### src/rtl/crypto_engine_arbiter.sv
// Round-robin arbiter and sequencer sharing one 8-bit XOR cipher engine between
// NUM_REQ requesters, with a WAIT-state timeout that returns an error response.
module crypto_engine_arbiter #(
  parameter int NUM_REQ = 4,
  parameter int TIMEOUT = 15
) (
  input  logic                   clk,
  input  logic                   rst,
  input  logic [NUM_REQ-1:0]     req,
  input  logic [8*NUM_REQ-1:0]   req_data,
  input  logic [8*NUM_REQ-1:0]   req_key,
  input  logic [NUM_REQ-1:0]     req_encrypt,
  output logic [NUM_REQ-1:0]     gnt,
  output logic [NUM_REQ-1:0]     resp_valid,
  output logic [7:0]             resp_data,
  output logic                   resp_err,
  output logic                   busy,
  output logic                   eng_start,
  output logic [7:0]             eng_data,
  output logic [7:0]             eng_key,
  output logic                   eng_encrypt,
  input  logic                   eng_done,
  input  logic [7:0]             eng_result
);

  localparam int IDX_W = $clog2(NUM_REQ);
  localparam logic [7:0] CNT_LAST = 8'(TIMEOUT - 1);

  typedef enum logic [1:0] {IDLE, ISSUE, WAIT, RESP} state_t;

  state_t           state, state_nxt;
  logic [IDX_W-1:0] ptr;
  logic [IDX_W-1:0] owner;
  logic [IDX_W-1:0] winner;
  logic             winner_found;
  logic [7:0]       cnt;
  logic [7:0]       result;
  logic             err;
  logic             timed_out;

  assign timed_out = (cnt == CNT_LAST);

  // Search downward from ptr+NUM_REQ to ptr+1 so the last hit, which overrides
  // earlier ones, is the requester closest after the pointer.
  always_comb begin
    logic [IDX_W:0] sum;
    // NOTE: every variable gets a default before any conditional write, so no
    // path leaves it unassigned and no latch is inferred.
    sum          = '0;
    winner       = '0;
    winner_found = 1'b0;
    for (int k = NUM_REQ; k >= 1; k--) begin
      sum = {1'b0, ptr} + (IDX_W+1)'(k);
      if (sum >= (IDX_W+1)'(NUM_REQ)) sum = sum - (IDX_W+1)'(NUM_REQ);
      if (req[sum[IDX_W-1:0]]) begin
        winner       = sum[IDX_W-1:0];
        winner_found = 1'b1;
      end
    end
  end

  // NOTE: sequential state uses non-blocking assignments so every flop samples
  // the pre-edge values of the others, independent of process ordering.
  always_ff @(posedge clk or posedge rst) begin
    if (rst) state <= IDLE;
    else     state <= state_nxt;
  end

  always_comb begin
    state_nxt = state;
    case (state)
      IDLE:    if (winner_found) state_nxt = ISSUE;
      ISSUE:   state_nxt = WAIT;
      WAIT:    if (eng_done || timed_out) state_nxt = RESP;
      RESP:    state_nxt = IDLE;
      default: state_nxt = IDLE;
    endcase
  end

  // Job context: operands are frozen at the grant edge and held until the next job.
  always_ff @(posedge clk or posedge rst) begin
    if (rst) begin
      ptr         <= IDX_W'(NUM_REQ - 1);
      owner       <= '0;
      eng_data    <= '0;
      eng_key     <= '0;
      eng_encrypt <= 1'b0;
      cnt         <= '0;
      result      <= '0;
      err         <= 1'b0;
    end else begin
      case (state)
        IDLE: if (winner_found) begin
          owner       <= winner;
          eng_data    <= req_data[{winner, 3'b000} +: 8];
          eng_key     <= req_key[{winner, 3'b000} +: 8];
          eng_encrypt <= req_encrypt[winner];
        end
        ISSUE: cnt <= '0;
        WAIT: begin
          // A completion in the last allowed cycle still counts as success.
          if (eng_done) begin
            result <= eng_result;
            err    <= 1'b0;
          end else if (timed_out) begin
            result <= '0;
            err    <= 1'b1;
          end else begin
            cnt <= cnt + 8'd1;
          end
        end
        RESP: ptr <= owner;
        default: ;
      endcase
    end
  end

  always_comb begin
    gnt        = '0;
    resp_valid = '0;
    eng_start  = 1'b0;
    resp_data  = '0;
    resp_err   = 1'b0;
    busy       = (state != IDLE);
    case (state)
      ISSUE: begin
        gnt[owner] = 1'b1;
        eng_start  = 1'b1;
      end
      RESP: begin
        resp_valid[owner] = 1'b1;
        resp_data         = result;
        resp_err          = err;
      end
      default: ;
    endcase
  end

endmodule

### config.mk
export PLATFORM = asap7
export DESIGN_NAME = crypto_engine_arbiter
export DESIGN_NICKNAME = d
export VERILOG_FILES = /design/src/rtl/crypto_engine_arbiter.sv
export SDC_FILE = /design/constraint.sdc
export NUM_CORES = 1
export LEC_CHECK = 0
export BUFFER_PORTS_ARGS = -buffer_cell BUFx2_ASAP7_75t_R
export CORE_ASPECT_RATIO = 1.4
export CORE_MARGIN = 1.2
export CORE_UTILIZATION = 45
export CORNER = WC
export CTS_BUF_LIST = BUFx8_ASAP7_75t_R
export CTS_CLUSTER_DIAMETER = 10
export DETAILED_ROUTE_END_ITERATION = 8
export PLACE_DENSITY = 0.8
export SYNTH_ARGS = -nofsm -noshare
export SYNTH_HDL_FRONTEND = slang
export SYNTH_SLANG_ARGS = --single-unit
### constraint.sdc
# times in ps, capacitances in fF
create_clock -name clk -period 520 [get_ports clk]
set_input_delay 52 -clock clk [delete_from_list [all_inputs] [get_ports clk]]
set_output_delay 52 -clock clk [all_outputs]
set_load 1 [all_outputs]
After elaboration in Yosys (flattened, before gate mapping)
Cells that the tools add are included.
{"block": "totals", "ff_bits": 40, "inputBits": 83, "word_cells": 88}
{"block": "op_classes", "add_sub_neg": 9, "magnitude_cmp": 11, "eq_ne": 8, "shifts": 2, "n_mux": 39, "reduce_logical": 10}
{"op": "$shiftx 32x6->8", "n": 2}
{"op": "$mux 8", "n": 5}
{"op": "$mux 2", "n": 10}
{"op": "$lt 2x3->1 const B", "n": 6}
{"op": "$pmux 8 s2", "n": 1}
{"op": "$mux 1", "n": 14}
{"op": "$ge 3x3->1 const B", "n": 4}
{"op": "$bmux 1 s2", "n": 5}
{"op": "$add 8x1->8 const B", "n": 1}
{"op": "$eq 8x4->1 const B", "n": 1}
{"op": "$mux 4", "n": 2}
{"op": "$ne 2x2->1 const B", "n": 4}
{"op": "$pmux 2 s4", "n": 1}
{"op": "$sub 2x1->2 const B", "n": 4}
{"op": "$add 2x2->3 const B", "n": 2}
{"op": "$reduce_and 2->1", "n": 3}
{"op": "$reduce_bool 2->1", "n": 3}
{"op": "$eq 2x2->1 const B", "n": 2}
{"op": "$add 2x1->3 const B", "n": 1}
{"op": "$add 2x3->3 const B", "n": 1}
{"op": "$reduce_and 3->1", "n": 1}
{"op": "$demux 1 s2", "n": 1}
{"op": "$eq 2x1->1 const B", "n": 1}
{"op": "$ge 2x1->1 const B", "n": 1}
{"op": "other kinds (3)", "n": 3}

Longest topological paths before layout
Gate-level depths: netlist of the first run.
{"block": "logic_depth", "depth_word": 11, "depth_mapped": 7}

Worst setup path after synthesis of the first run
Ideal clock, no wire load.
{"block": "synth_timing", "path_kind": "register -> register", "start": "register cnt[4]", "end": "register cnt[7]", "setup_time_ps": 12.1, "arrival_ps": 444.9, "t_required_ps": 507.9, "slack_ps": 63.0, "stages_incl_launch_ff": 7, "n_path_buf": 0, "period_less_slack_ps": 457.0, "cell_sequence": "DFFASRHQNx1 -> AND2x2 -> AND5x1 -> OR4x2 -> OR4x1 -> OA211x2 -> AO21x2"}
{"block": "synth_via", "elab_chain_cells": 4}
{"item": "start, declared", "line": "36", "text": "logic [7:0] cnt;"}
{"item": "start signal, assigned", "line": "109", "text": "cnt <= cnt + 8'd1;"}
{"item": "$add 8x1->8", "line": "109"}
{"item": "$mux 8", "line": "105", "text": "end else if (timed_out) begin"}
{"item": "$mux 8", "line": "102", "text": "if (eng_done) begin"}
{"item": "$pmux 8 s2", "line": "92", "text": "case (state)"}
Several ways; a longest one is shown, not always the timed one. The select of a mux whose other input is x is not followed.
A chain may end at the register's enable or synchronous reset.

Worst setup path in the final report of the first run
Ends and elaborated chain as after synthesis.

==> run metrics, run 1 <==
status completed; via count about 3.1k; M3 wire length 415 µm; Max stage delay on crit path around 110 ps; final wirelength around 850 µm; CP startpoint cnt[4]; ys async rst share 100%; Synth area leader DFFASRHQNx1; crit path time final approximately 480 ps; hold path depth 2; switch share between 30% and 40%; FF+latch count, synth 40; setup TNS 0 ps; share of cells above drive strength 1 between 40 and 50%; Max Cap Viol 0; Overflow after GRT 0; hpwl dp 694 µm; Reg2Reg Setup Slack around 42 ps; post-synth cell types 26; slew margin rel. a little over two fifths; M4 wire len ~100 µm; placed cell areas 48.6 µm²; clk root buf BUFx8; largest net degree at the start of global routing 36; critical path type reg2reg; Synth top cells by count AND3x1, INVx1, DFFASRHQNx1; Synth top area share around two fifths; Layout Area Growth over Synthesis 33.1%; antenna cells 0; WL/cell 1.63 µm; count leader, synth AND3x1; GPL Wtd Cong 0.544; Crit Path Max Fanout 6; clock slew at reported path FFs about 23 ps; drt pass-1 iters 3; setup bufs post-CTS 0; Worst R2R Start cnt[4]; top post-synthesis cells by area DFFASRHQNx1, AND3x1, AO221x1; TritonCTS clock tree built; worst-path cell chain AND2x2, AND5x1, OR4x2, OR4x1, OA211x2, AO21x2; register share of total power a little under a third; die area about 130 µm²; drt drc 0; Netlist Area Pre-Place approximately 37 µm²; Worst Path Buf+Inv 0; final hold slack approximately 19 ps; sequential area share after synthesis around 40%; Leak 519 nW; Worst Path Arrival between 500 and 600 ps; Hold Path Class in2reg; row count 39; CTS Buf Count 5; starting density of the core 46.6%; unrepaired setup endpoints after global routing no; final net count roughly 530; Inst Count DP between 500 and 600; GRT Util Overall 7.74%; Max clock buf depth 2; Synth warnings 1; Top delay family on crit path simple AND/OR/NAND/NOR gates; P_int 0.255 mW; Psw approximately 0.15 mW; Max stage delay cell, worst path DFFASRHQNx1; vias per cell roughly 5.9; Comb pwr share between 50% and 60%; power per cell area 8150 nW/µm²; Final Power 0.406 mW; fmax roughly 2100 MHz; ys flop type DFFASRHQNx1; Core Area 80.2 µm²; final setup fails 0; Detail Route Antenna Nets 0; Fillers 469; Worst Max-Slew Pin Slew between 150 and 200 ps; wl on M2 between 200 and 300 µm; First DRT Iteration DRCs 65; Top Ports 119; Pins Over Slew Limit 0; worst path required time ~580 ps; clock network power share roughly 14%; Die Ht about 13 µm; crit end category register; Max VDD drop 1980 µV; Register-to-Register Path Depth 6; Die W 10.1 µm; hold path start eng_result[7]; final worst-path cycle share around 90%; Setup Skew 3.26 ps; startpoint types register; Worst Hold Path EP result[7]; Hold Buf Count CTS 0; I/O Buffers ~120; Finished Cell Area 49.8 µm²; Worst R2R End cnt[7]; Final Hold Fails 0; Cell Count, Final, Fillers Out 521; CTS H-Tree Depth 2; clock tree sinks 40; first-pass GRT wire length ~1400 µm; PostCTS Resize Cnt 0; vias in the first global route slightly above 3k; Mapped Cells 297; Mean Syn Cell Area roughly 0.13 µm²; clock latency on the worst-skew pair 67 ps
[sequential cells by signal, indices dropped and copies added, names as in the netlist]
name / count
owner: 2
eng_key: 8
state: 2
eng_encrypt: 1
result: 8
cnt: 8
err: 1
ptr: 2
eng_data: 8
[logic make-up after synthesis]
group,Yosys count,share of synthesized area (%)
AO/OA/AOI/OAI,63,19.5
XOR/XNOR,1,0.429
buffers and inverters,67,9.90
flip-flops,40,40.5
other,1,0.117
AND/OR/NAND/NOR,125,29.6
[worst reg2reg max path, stage by stage, from the launching register on]
cell and delay [ps]:
DFFASRHQNx1 112, AND2x2 46, AND5x1 36, OR4x2 89, OR4x1 87, OA211x2 61, AO21x2 40
[placed cells by master, fill, tap and decap left out, drive strengths merged]
cell type,instances
BUF,130
AND3,46
INV,44
DFFASRHQN,40
TIEHI,40
AND2,28
AO21,24
OR2,22
AO221,17
NOR2,11
AO32,9
NAND2,8
OR3,6
OA21,4
OAI21,4
OR4,3
OA211,2
AND5,1
OA222,1
AOI221,1
XNOR2,1
AOI22,1
[area by class of cell]
class / instances / area (µm²) / area share [%]
multi-input cells: 189 / 18.5 / 37.1
flip-flops and latches: 40 / 15.2 / 30.5
repair buffers: 124 / 9.07 / 18.2
well taps: 78 / 2.27 / 4.57
inverters: 42 / 1.85 / 3.72
tie cells: 40 / 1.75 / 3.51
clock buffers: 6 / 1.05 / 2.11
clock inverters: 2 / 0.131 / 0.264
[worst max-delay path by stage]
stage	end	slack, ps	cells past startpoint
floorplan	cnt[7]	63	6
global placement	cnt[7]	54	6
detailed placement	cnt[7]	49	6
CTS	cnt[7]	44	6
global route	eng_key[0]	30	7
finish	cnt[7]	42	6
[power groups by stage]
stage,combinational [mW],clock (mW),sequential (mW)
after global placement,0.221,0,0.129
after detailed placement,0.223,0,0.130
after floorplan,0.186,0,0.126
after global routing,0.236,0.0587,0.130
final,0.222,0.0551,0.129
after CTS,0.224,0.0561,0.129
[per-stage QoR]
| stage | utilization, % | setup slack, ps |
|---|---|---|
| 6_report | 62.1 | 42.2 |
| 5_1_grt | 62.1 | 29.9 |
| 4_1_cts | 62.1 | 44.4 |
| 3_5_place_dp | 60.6 | 48.7 |
| 3_3_place_gp | 60.6 | 54.2 |
| 2_1_floorplan | - | 63.0 |
[metal layers]
layer | share of wire, % | up-vias | global-route usage [%]
M1 | - | 1256 | -
M4 | 12 | 67 | 4.17
M7 | 0 | - | 0
M6 | 0 | 0 | 0
M5 | 7.4 | 0 | 4.05
M3 | 49 | 175 | 15.5
M2 | 32 | 1595 | 14.3
Note: power is estimated with default switching activity, not from simulation.
==> inputs of run 2 (changes only) <==
- GPL_ROUTABILITY_DRIVEN: not set -> 0
- clock period: 520 -> 445 ps (I/O delays scaled with it)
==> run 2 against run 1 <==
Combinational power up 24%. Clock power up 24%. Sequential power up 15%. Critical path type unchanged.
==> run metrics, run 2 (synthesis gave the netlist of run 1 again) <==
CTS H-Tree Depth 2 (unchanged); status completed (unchanged); Crit Path Max Fanout 5 (was 6); First DRT Iteration DRCs 75 (was 65); Register-to-Register Path Depth 7 (was 6); Setup Skew 3.03 ps (was 3.26 ps); final wirelength 882 µm (was 848 µm); starting density of the core 46.6% (unchanged); largest net degree at the start of global routing 36 (unchanged); Detail Route Antenna Nets 0 (unchanged); Max clock buf depth 2 (unchanged); clk root buf BUFx8 (unchanged); Overflow after GRT 0 (unchanged); Leak 546 nW (was 519 nW); placed cell areas 49.7 µm² (was 48.6 µm²); Finished Cell Area 51.1 µm² (was 49.8 µm²); Final Hold Fails 0 (unchanged); CTS Buf Count 5 (unchanged); Die Ht 13.2 µm (unchanged); Hold Buf Count CTS 0 (unchanged); clock latency on the worst-skew pair 67 ps (about the same); power per cell area 9630 nW/µm² (was 8150 nW/µm²); drt drc 0 (unchanged); clock slew at reported path FFs 23 ps (about the same); Worst Max-Slew Pin Slew 144 ps (was 184 ps); drt pass-1 iters 4 (was 3); Layout Utilization 63.7% (was 62.1%); clock tree sinks 40 (unchanged); vias in the first global route 3161 (was 3087); vias per cell 5.97 (was 5.94); Hold Path Class in2async (was in2reg); Final Power 0.492 mW (was 0.406 mW); fmax 2330 MHz (was 2090 MHz); final net count 538 (was 525); final worst-path cycle share 96.3% (was 91.9%); M2 Resource Use GR 14.2% (was 14.3%); final setup fails 0 (unchanged); row count 39 (unchanged); Layout Area Growth over Synthesis 36.6% (was 33.1%); first-pass GRT wire length 1400 µm (was 1350 µm); TritonCTS clock tree built (unchanged); Cell Count, Final, Fillers Out 533 (was 521); die area 133 µm² (unchanged); Reg2Reg Setup Slack 16 ps (was 42 ps); GRT Util Overall 8.05% (was 7.74%); crit path time final 429 ps (was 478 ps); M4 GRT Util 4.05% (was 4.17%); Die W 10.1 µm (unchanged); Max VDD drop 3140 µV (was 1980 µV); commonest non-fill, non-tap cell in the layout BUFx2 (unchanged); Worst R2R End cnt[5] (was cnt[7]); critical path type reg2reg (unchanged); via count 3184 (was 3093); Worst Path Arrival 467 ps (was 538 ps); share of cells above drive strength 1 45.7% (was 43.3%); setup bufs post-CTS 0 (unchanged); I/O Buffers 118 (unchanged); GR peak layer M3 (unchanged); worst path required time 484 ps (was 580 ps); unrepaired setup endpoints after global routing no (unchanged); crit end category register (unchanged); Top Ports 119 (unchanged); Worst R2R Start cnt[7] (was cnt[4]); WL/cell 1.65 µm (was 1.63 µm); GR Util M3 16.7% (was 15.5%); Inst Count DP 526 (was 513); hpwl dp 728 µm (was 694 µm); antenna cells 0 (unchanged); slew margin rel. 55.0% (was 42.4%); Core Area 80.2 µm² (unchanged); startpoint types register (unchanged); most frequent cells in the layout BUFx2, AND3x1, INVx1, DFFASRHQNx1, TIEHIx1 (unchanged); Max Cap Viol 0 (unchanged); Pins Over Slew Limit 0 (unchanged)
-- run 2: routing by layer --
metal | up-vias | wire [µm]
M1 | 1281 | -
M6 | 0 | 0
M5 | 4 | 69
M2 | 1620 | 271
M4 | 73 | 102
M3 | 206 | 438
M7 | - | 0
-- run 2: worst max-delay path by stage --
stage,start,endpoint,slack (ps),depth (start not counted)
after floorplan,cnt[4],cnt[7],-8,6
after global placement,cnt[7],cnt[7],26,6
after detailed placement,cnt[7],cnt[5],20,7
after CTS,state[1],resp_data[1],8,4
after global routing,cnt[7],cnt[5],2,7
final,cnt[7],cnt[5],16,7
-- run 2: area by class of cell --
| class | instances | area [µm²] |
|---|---|---|
| clock buffer | 7 | 1.22 |
| fill | 478 | 29.1 |
| inverter | 42 | 1.87 |
| multi-input combinational | 189 | 18.6 |
| sequential | 40 | 15.2 |
| tap | 78 | 2.27 |
| tie | 40 | 1.75 |
| timing repair buffer | 137 | 10.2 |
-- run 2: worst max-delay path, stage by stage (launching register included) --
cell and delay (ps):
DFFASRHQNx1 93, AND2x2 40, AND5x1 39, OR4x2 72, BUFx2 44, OR3x1 55
NAND2x1 19, AND3x1 38
-- run 2: where the power goes --
group          switching (mW)  internal [mW]
Combinational           0.136          0.140
Clock                  0.0264         0.0416
Sequential             0.0179          0.130
Total                   0.180          0.311
-- run 2: repair_timing --
action                                 CTS  global route
endpoints found under the hold margin    0             0
resized for setup                        1             2
setup endpoints to repair                3            14
-- run 2: per-stage QoR --
step	hold WS (ps)	TNS, ps	setup slack, ps
3_5_place_dp	86.0	0	20.3
2_1_floorplan	70.8	-8.03	-8.03
3_3_place_gp	84.8	0	25.9
5_1_grt	10.3	0	1.67
6_report	8.77	0	16.5
4_1_cts	9.42	0	8.19
==> inputs of run 3 (changes only) <==
- PLACE_DENSITY: 0.8 -> 0.83
==> run 3 against run 2 <==
First-iteration DRC count is 25% lower. Global-route usage is 0.22 points lower. Critical path depth is 1 lower. Flip-flop and latch count stayed put. Hold slack better by 3.5 ps. Setup slack worse by 3.1 ps. Critical endpoint is now gnt[1]. Non-clock buffer count is 1 lower. Sequential share of layout area is 0.12 points higher. Clock power is 9.0% lower.
==> run metrics, run 3 (synthesis gave the netlist of run 1 again) <==
Top Ports 119 (unchanged); clock latency on the worst-skew pair 66 ps (was 67 ps); Pins Over Slew Limit 0 (unchanged); Setup Skew 2.91 ps (was 3.03 ps); setup TNS 0 ps (unchanged); Final Hold Fails 0 (unchanged); Final Power 0.483 mW (was 0.492 mW); hold path start eng_result[5]; unrepaired setup endpoints after global routing yes (was no); Reg2Reg Setup Slack 17 ps (was 16 ps); I/O Buffers 118 (unchanged); final wirelength 847 µm (was 882 µm); starting density of the core 46.6% (unchanged); largest net degree at the start of global routing 36 (unchanged); drt pass-1 iters 4 (unchanged); Worst Max-Slew Pin Slew 169 ps (was 144 ps); Worst Path Buf+Inv 4 (was 1); Die Ht 13.2 µm (unchanged); via count 3158 (was 3184); crit end category output port (was register); Max Cap Viol 0 (unchanged); Die W 10.1 µm (unchanged); crit path time final 432 ps (was 429 ps); CTS H-Tree Depth 2 (unchanged); row count 39 (unchanged); worst-path cell chain INVx1, BUFx2, NAND2x1, INVx2, AND3x1, BUFx2 (was AND2x2, AND5x1, OR4x2, BUFx2, OR3x1, NAND2x1, AND3x1); slew margin rel. 47.1% (was 55.0%); vias in the first global route 3231 (was 3161); CTS Buf Count 5 (unchanged); Max VDD drop 2810 µV (was 3140 µV); clock slew at reported path FFs 22 ps (was 23 ps); share of cells above drive strength 1 45.1% (was 45.7%); startpoint types register (unchanged); hpwl dp 721 µm (was 728 µm); TritonCTS clock tree built (unchanged); Top delay family on crit path buffers and inverters (was simple AND/OR/NAND/NOR gates); clock tree sinks 40 (unchanged); Hold Buf Count CTS 0 (unchanged); Crit Path Max Fanout 7 (was 5); Worst R2R Start ptr[0] (was cnt[7]); final setup fails 0 (unchanged); antenna cells 0 (unchanged); Setup WS pre-CTS 20.1 ps (was 20.3 ps); final worst-path cycle share 97.0% (was 96.3%); Detail Route Antenna Nets 0 (unchanged); most frequent cells in the layout BUFx2, AND3x1, INVx1, DFFASRHQNx1, TIEHIx1 (unchanged); Max stage delay cell, worst path DFFASRHQNx1 (unchanged); PostCTS Resize Cnt 1 (unchanged); drt drc 0 (unchanged); die area 133 µm² (unchanged); Most common cell on crit path BUFx2; commonest non-fill, non-tap cell in the layout BUFx2 (unchanged); First DRT Iteration DRCs 56 (was 75); fmax 2320 MHz (was 2330 MHz); Layout Area Growth over Synthesis 36.0% (was 36.6%); power per cell area 9500 nW/µm² (was 9630 nW/µm²); final net count 537 (was 538); vias per cell 5.92 (was 5.97); first-pass GRT wire length 1390 µm (was 1400 µm); WL/cell 1.59 µm (was 1.65 µm); GRT Util Overall 7.84% (was 8.05%); final hold slack 12.3 ps (was 8.77 ps); Leak 541 nW (was 546 nW); CP startpoint state[0] (was cnt[7]); status completed (unchanged); Hold Path Class in2reg (was in2async); clk root buf BUFx8 (unchanged); critical path type reg2out (was reg2reg); setup bufs post-CTS 0 (unchanged); final critical-path setup slack 13.4 ps (was 16.5 ps); worst path required time 401 ps (was 484 ps); Max stage delay on crit path 110 ps (was 93 ps); Worst Path Arrival 387 ps (was 467 ps); Max clock buf depth 2 (unchanged); Core Area 80.2 µm² (unchanged); Overflow after GRT 0 (unchanged)
[run 3: cell count changes in the layout (fill, tap and decap cells not counted)]
cell and change:
BUFx3 -1, BUFx5 -1, BUFx6f +1, BUFx8 -1, INVx1 +2, NAND2x1 +1, NAND2x2 -1
[run 3: path summary, 6_finish.rpt]
path	endpoint	cells past startpoint
worst min-delay path	result[5]	2
worst max-delay path	gnt[1]	6
worst max register to register	eng_key[4]	7
min in group asynchronous	result[0]	2
worst min register to register	err	1
max in group asynchronous	eng_data[4]	3
[run 3: layout make-up]
cell class	count	area (µm²)
inverters	42	1.87
clock buffers	6	1.05
flip-flops and latches	40	15.2
clock inverters	2	0.0875
tie cells	40	1.75
well taps	78	2.27
repair buffers	136	10.1
multi-input cells	189	18.5
fillers	488	29.3
[run 3: power by group]
part	internal [mW]	switching (mW)
Combinational	0.139	0.133
Sequential	0.130	0.0193
Clock	0.0364	0.0256
[run 3: layer usage]
metal  vias up  part of all wire (%)  wire, µm  GRT usage (%)
M1        1280                     -         -              -
M2        1619                    31       261           14.5
M3         195                    50       421           16.3
M4          64                    11        96           3.68
M5           0                   7.9        67           3.87
M6           0                     0         0              0
M7           -                     0         0              0
[run 3: per-stage QoR]
step	utilization, %	cell area, µm²	cells
after global placement	61.9	49.7	525
after global routing	63.4	50.9	533
after detailed placement	61.9	49.7	525
after floorplan	-	39.1	336
final	63.4	50.9	533
after CTS	63.4	50.8	533
